File: config.mk
export PLATFORM = ihp-sg13g2
export DESIGN_NAME = ifetch_unit
export DESIGN_NICKNAME = d
export VERILOG_FILES = /design/src/rtl/ifetch_unit.sv
export SDC_FILE = /design/constraint.sdc
export NUM_CORES = 1
export LEC_CHECK = 0
export BUFFER_PORTS_ARGS = -buffer_cell sg13g2_buf_2
export CAP_MARGIN = 30
export CORE_MARGIN = 20
export CORE_UTILIZATION = 55
export CTS_BUF_LIST = sg13g2_buf_4 sg13g2_buf_8 sg13g2_buf_16
export DETAILED_ROUTE_END_ITERATION = 8
export GPL_ROUTABILITY_DRIVEN = 0
export PLACE_DENSITY = 0.94
export SLEW_MARGIN = 10
export SYNTH_ARGS = -nofsm -noshare
export SYNTH_HDL_FRONTEND = slang
export SYNTH_SLANG_ARGS = --single-unit
File: constraint.sdc
create_clock -name clk -period 2.5 [get_ports clk]
set_input_delay 0.25 -clock clk [delete_from_list [all_inputs] [get_ports clk]]
set_output_delay 0.25 -clock clk [all_outputs]
set_load 0.02 [all_outputs]
File: src/rtl/ifetch_unit.sv
// ifetch_unit: owns the PC, keeps one instruction-memory request in flight and presents fetched words to decode.
// Optional IFETCH_ALIGN_FAULT_EN: misaligned redirect targets raise if_fault instead of being aligned.
module ifetch_unit #(
  parameter int WIDTH = 32,
  parameter logic [WIDTH-1:0] RESET_PC = WIDTH'(32'h0000_3000)
) (
  input  logic             clk,
  input  logic             reset,
  input  logic             redirect,
  input  logic [WIDTH-1:0] redirect_pc,
  output logic             imem_req,
  output logic [WIDTH-1:0] imem_addr,
  input  logic             imem_ack,
  input  logic [31:0]      imem_rdata,
`ifdef IFETCH_ALIGN_FAULT_EN
  output logic             if_fault,
`endif
  output logic             if_valid,
  output logic [WIDTH-1:0] if_pc,
  output logic [31:0]      if_instr,
  input  logic             id_ready
);
  typedef enum logic [1:0] {S_IDLE, S_FETCH, S_DROP, S_HOLD} state_t;
  localparam logic [WIDTH-1:0] AMASK = ~WIDTH'(3);
  state_t state, state_n;
  logic [WIDTH-1:0] pc, pc_n, req_addr, req_n, if_pc_n, tgt, la;
  logic [31:0] if_instr_n;
  logic if_valid_n, go;
`ifdef IFETCH_ALIGN_FAULT_EN
  logic flt_go;
  assign tgt = redirect_pc;
`else
  assign tgt = redirect_pc & AMASK;
`endif
  assign imem_req = state == S_FETCH || state == S_DROP;
  assign imem_addr = req_addr;
  // "go" launches a fresh request to la; the pending redirect target always lives in pc
  always_comb begin
    state_n = state;
    pc_n = pc;
    req_n = req_addr;
    if_valid_n = if_valid;
    if_pc_n = if_pc;
    if_instr_n = if_instr;
    go = 1'b0;
    la = pc;
    case (state)
      S_IDLE: begin
        go = 1'b1;
        la = redirect ? tgt : pc;
        pc_n = la;
      end
      S_FETCH:
        if (redirect) begin
          pc_n = tgt;
          la = tgt;
          go = imem_ack;
          state_n = imem_ack ? S_FETCH : S_DROP;
        end else if (imem_ack) begin
          if_valid_n = 1'b1;
          if_pc_n = req_addr;
          if_instr_n = imem_rdata;
          pc_n = req_addr + WIDTH'(4);
          state_n = S_HOLD;
        end
      S_DROP: begin
        pc_n = redirect ? tgt : pc;
        la = redirect ? tgt : pc;
        go = imem_ack;
      end
      default:
        if (redirect || id_ready) begin
          if_valid_n = 1'b0;
          pc_n = redirect ? tgt : pc;
          la = redirect ? tgt : pc;
          go = 1'b1;
        end
    endcase
`ifdef IFETCH_ALIGN_FAULT_EN
    flt_go = 1'b0;
`endif
    if (go) begin
      state_n = S_FETCH;
      req_n = la;
`ifdef IFETCH_ALIGN_FAULT_EN
      if (la[1:0] != 2'b00) begin
        flt_go = 1'b1;
        state_n = S_HOLD;
        req_n = req_addr;
        if_valid_n = 1'b1;
        if_pc_n = la;
        if_instr_n = '0;
        pc_n = (la & AMASK) + WIDTH'(4);
      end
`endif
    end
  end
  always_ff @(posedge clk or negedge reset)
    if (!reset) begin
      state <= S_IDLE;
      pc <= RESET_PC;
      req_addr <= RESET_PC;
      if_valid <= 1'b0;
      if_pc <= '0;
      if_instr <= '0;
    end else begin
      state <= state_n;
      pc <= pc_n;
      req_addr <= req_n;
      if_valid <= if_valid_n;
      if_pc <= if_pc_n;
      if_instr <= if_instr_n;
    end
`ifdef IFETCH_ALIGN_FAULT_EN
  always_ff @(posedge clk or negedge reset)
    if (!reset) if_fault <= 1'b0;
    else if_fault <= state_n == S_HOLD && (flt_go || (state == S_HOLD && if_fault));
`endif
endmodule
After elaboration in Yosys (flattened, before gate mapping)
Index checks and enable logic that the tools add are counted.

Muxes and demuxes: 18. Equal/unequal tests: 5. Add/subtract/negate cells: 1. Bitwise logic cells: 2. Reduce and logical (&&, ||, !) cells: 11.

Operators by type and width (count): 32-bit 2-to-1 mux (5); 32-bit one-hot mux with 2 select lines (1); 32-bit by 3-bit adder with 32-bit output (second input constant) (1); 2-bit 2-to-1 mux (5); 1-bit 2-to-1 mux (5); 2-bit inequality test (second input constant) (2); 4-bit AND reduction (1); 2-bit nonzero test (2); 3-bit inequality test (second input constant) (1); 1-bit one-hot mux with 3 select lines (1); 3-bit AND reduction (1); 3-bit nonzero test (1); 3-bit OR reduction (1); 2-bit by 1-bit == test with 1-bit output (second input constant) (1); 2-bit == test (second input constant) (1); 2-bit zero test (1); 1-bit logical OR (2); 1-bit inverter (2); 1-bit one-hot mux with 2 select lines (1); 2-bit AND reduction (1); 2-bit OR reduction (1).

Register bits after elaboration: 131. Output and inout bits: 98. Input bits: 69. Word-level logic and storage cells: 43.

Logic depth before layout (Yosys ltp)
Word-level depth: 5. Gate-level depth with buffers: 9. Depth with buffers taken out: 5.

Least setup slack after synthesis
OpenSTA, ideal clock, no wires.

Path type: register to register. Start point: register req_addr[4] (netlist: imem_addr[4]). End point: register pc[25]. Buffers on the path: 4. Setup time: 128 ps. Data required time: 2372 ps. Setup slack: 1142 ps. Period minus slack after synthesis: 1358 ps. Arrival: 1230 ps. Cell stages (with the launch flop): 10. Cell sequence: dfrbpq_1 buf_8 and4_1 buf_8 and4_1 buf_8 buf_8 nand4_1 xor2_1 o21ai_1.

Cells in the longest elaborated chain, start to end: 4.

Ends and longest elaborated chain: from (decl) (RTL line 26) `logic [WIDTH-1:0] pc, pc_n, req_addr, req_n, if_pc_n, tgt, la;`; from (signal assigned) (RTL line 109) `req_addr <= req_n;`; 32-bit by 3-bit adder with 32-bit output (RTL line 63) `pc_n = req_addr + WIDTH'(4);`; 32-bit 2-to-1 mux (RTL line 59) `end else if (imem_ack) begin`; 32-bit 2-to-1 mux (RTL line 54) `if (redirect) begin`; 32-bit one-hot mux with 2 select lines (RTL line 47) `case (state)`; to (signal assigned) (RTL line 108) `pc <= pc_n;`; to (decl) (RTL line 26).

No other way between the ends. The select of a mux whose other input is x is not followed. A chain may end at the register's enable or synchronous reset.

Worst setup path in the final report
Start point: register req_addr[4] (netlist: imem_addr[4]). End point: register pc[18].

The elaborated chain is that of the path after synthesis.

==> impl_metrics.py <==
metrics = {
    "outcome": {
        "status": "finished, violations left",
        "violations": "fanout limit",
    },
    "timing": {
        "worstMarginPinSlew_ps": 375,
        "slew_viol_final": 0,
        "drv_fanout": 1,
        "hold_viol_final": 0,
        "max_freq_mhz": 578,
        "slew_headroom_pct": 85.1,
        "grt_setup_unrepaired": "no",
        "setup_tns_ps": 0,
        "holdWs_ps": 50.5,
        "finalSetupViolations": 0,
        "layout_setup_ws_ps": 770,
        "period_needed_ps": 1730,
        "finClkSkew_ps": 10.9,
        "timing.final.crit_share_pct": 69.2,
    },
    "route": {
        "vias": 5233,
        "avgRoutedWirePerCell_um": 31.6,
        "ant_nets": 0,
        "vias_per_cell": 6.45,
        "routed_wl_um": 25700,
        "first_iter_violations": 309,
        "first_pass_iters": 5,
        "drc": 0,
    },
    "grt": {
        "grt_pass1_vias": 5336,
        "grt_max_degree": 17,
        "grtUsageTotal_pct": 10.3,
        "grt_antenna_before_repair": 0,
        "grt_pass1_wl_um": 38900,
        "grt_overflow": 0,
    },
    "final_layout": {
        "drive_gt1_share_pct": 26.8,
        "area_growth_pct": 26.5,
        "nets": 879,
        "antenna_cells": 0,
        "post-route-util_pct": 73.0,
        "n_fill_cell": 738,
    },
    "die": {
        "die_h_um": 182,
        "core_um2": 19300,
        "initial_core_util_pct": 57.7,
        "die-area_um2": 33300,
        "io-pin-count": 167,
        "dieWidth_um": 182,
        "tap_cells": 0,
        "core.rowCount": 36,
    },
    "worst_setup_path": {
        "cp_num_cells": 6,
        "crit_chain": "and4_1 -> and4_1 -> buf_1 -> nand3_1 -> xor2_1 -> o21ai_1",
        "r2r.worst_path.cells": 6,
        "arrival_ps": 1950,
        "cpMostUsedCell": "and4_1",
        "crit_slowest_cell": "and4_1",
        "start_kind": "register",
        "cp.required_ps": 2720,
        "worstPathMaxFanout": 8,
        "cp_top_family": "simple AND/OR/NAND/NOR gates",
        "cp-end-kind": "register",
        "startpoint": "imem_addr[4]",
        "critical_path.max_stage_delay_ps": 320,
        "crit_type": "reg -> reg",
        "r2r-start": "imem_addr[4]",
        "crit_buf_inv": 1,
    },
    "synth": {
        "syn_nets": 647,
        "yosysUniqueCellTypes": 30,
        "yosysTopAreaCell": "dfrbpq_1",
        "synth_area_um2": 11200,
        "ys_seq_elements": 131,
        "synth_cells": 578,
        "ys_seq_area_share_pct": 57.5,
        "yosysWarnings": 1,
        "synth_top_area_share_pct": 57.5,
        "netlist_top_cells_area": "dfrbpq_1, mux2_1, o21ai_1",
        "syn_avg_cell_area_um2": 19.3,
    },
    "clock_network": {
        "post-cts-setup-buffers": 0,
        "holdBufCountCts": 0,
        "tritoncts": "built",
        "insertion_delay_ps": 370,
        "ctsResizeCount": 0,
        "clk_pin_slew_ps": 30,
        "root_buffer": "buf_8",
        "cts.path.max_buffers": 3,
        "cts_max_level": 5,
        "cts_inserted_buffers": 49,
        "numClockSinks": 131,
    },
    "power": {
        "p_per_area_nw_per_um2": 608,
        "p_total_mw": 8.58,
        "peakVddDrop_v": 0.00483,
        "cellLeakagePower_nw": 460,
    },
    "worst_hold_path": {
        "worst_hold_path.num_cells": 2,
        "min_from": "redirect_pc[13]",
        "hp-class": "in -> reg",
    },
    "run": {
        "cap_violations": 0,
    },
    "placed_design": {
        "hpwl_um": 19100,
        "pre_cts_ws_ps": 780,
        "portBuffers": 164,
    },
}
cells in the mapped netlist (all sizes together):
library cell,count
dfrbpq,131
nand2,72
o21ai,72
mux2,60
buf,51
a21oi,46
and2,35
nand3,13
xor2,13
nor2,12
inv,11
nand4,11
nand2b,9
xnor2,9
and4,5
a221oi,4
and3,4
nor2b,4
nor4,4
a22oi,3
nand3b,3
a21o,2
nor3,2
or2,2
worst reg2reg max path: cells and delay by family, from the launching register on:
family	cells	stage delay [ps]
AND/OR/NAND/NOR	3	830
flip-flops	1	260
buffers and inverters	1	210
XOR/XNOR	1	150
AO/OA/AOI/OAI	1	120
cells in the final DEF (no fill, tap or decap), types with 2 or more instances in the layout:
master	Yosys	final
nand3b_1	3	3
and2_1	35	35
nor2b_1	4	4
buf_2	9	165
nor4_1	3	3
buf_1	31	67
nor3_1	2	2
mux2_1	59	59
xor2_1	13	13
a221oi_1	4	4
buf_16	0	16
a22oi_1	3	3
buf_8	9	33
nand4_1	11	11
inv_1	10	13
a21o_1	2	2
dfrbpq_1	131	131
and4_1	5	5
and3_1	4	4
nor2_1	12	12
o21ai_1	72	72
nand2_1	72	72
nand3_1	13	13
a21oi_1	46	46
or2_1	2	2
nand2b_1	9	9
xnor2_1	9	9
flip-flops by register name (all words and copies together) (netlist names):
name and count:
state 2, imem_addr 32, if_valid 1, pc 32, if_pc 32, if_instr 32
worst paths after layout:
check / endpoint / slack, ps
max: pc[18] / 770
min: pc[13] / 50
max reg2reg: pc[18] / 770
min reg2reg: if_pc[13] / 310
max in group asynchronous: imem_addr[24] / 1600
min in group asynchronous: pc[20] / 130
cell type report:
class / count / area, um2 / area share [%]
Clock buffer: 49 / 1500 / 10.7
Clock inverter: 3 / 16.3 / 0.116
Inverter: 11 / 61.7 / 0.437
Multi-Input combinational cell: 385 / 4130 / 29.3
Sequential cell: 131 / 6420 / 45.5
Timing Repair Buffer: 232 / 1980 / 14.1
kinds of logic after synthesis:
kind of cell              count (synthesis)  share of synthesized area, %
muxes                                    60                          9.77
and+or+nand+nor                         176                          13.8
xor gates and xnor gates                 22                          2.86
DFF                                     131                          57.5
buffers and inverters                    62                          5.46
AOI/OAI and AO/OA                       127                          10.6
where the power goes:
group	internal, mW	switching (mW)	total, mW
sequential	3.77	0.363	4.13
combinational	0.752	1.01	1.77
clock	1.90	0.782	2.68
total	6.42	2.16	8.58
stage by stage:
stage	area, um2	std cells
2_1_floorplan	11200	578
3_3_place_gp	12600	759
3_5_place_dp	12600	759
4_1_cts	14100	811
5_1_grt	14100	811
6_report	14100	811
routing by layer:
metal / track usage (%) / up-vias / routed length [um]
Metal1: - / 2563 / -
Metal2: 26.3 / 2461 / 13100
Metal3: 15.8 / 206 / 11400
Metal4: 0.269 / 3 / 1150
Metal5: 0 / - / 16
(Power assumes the default switching activity.)
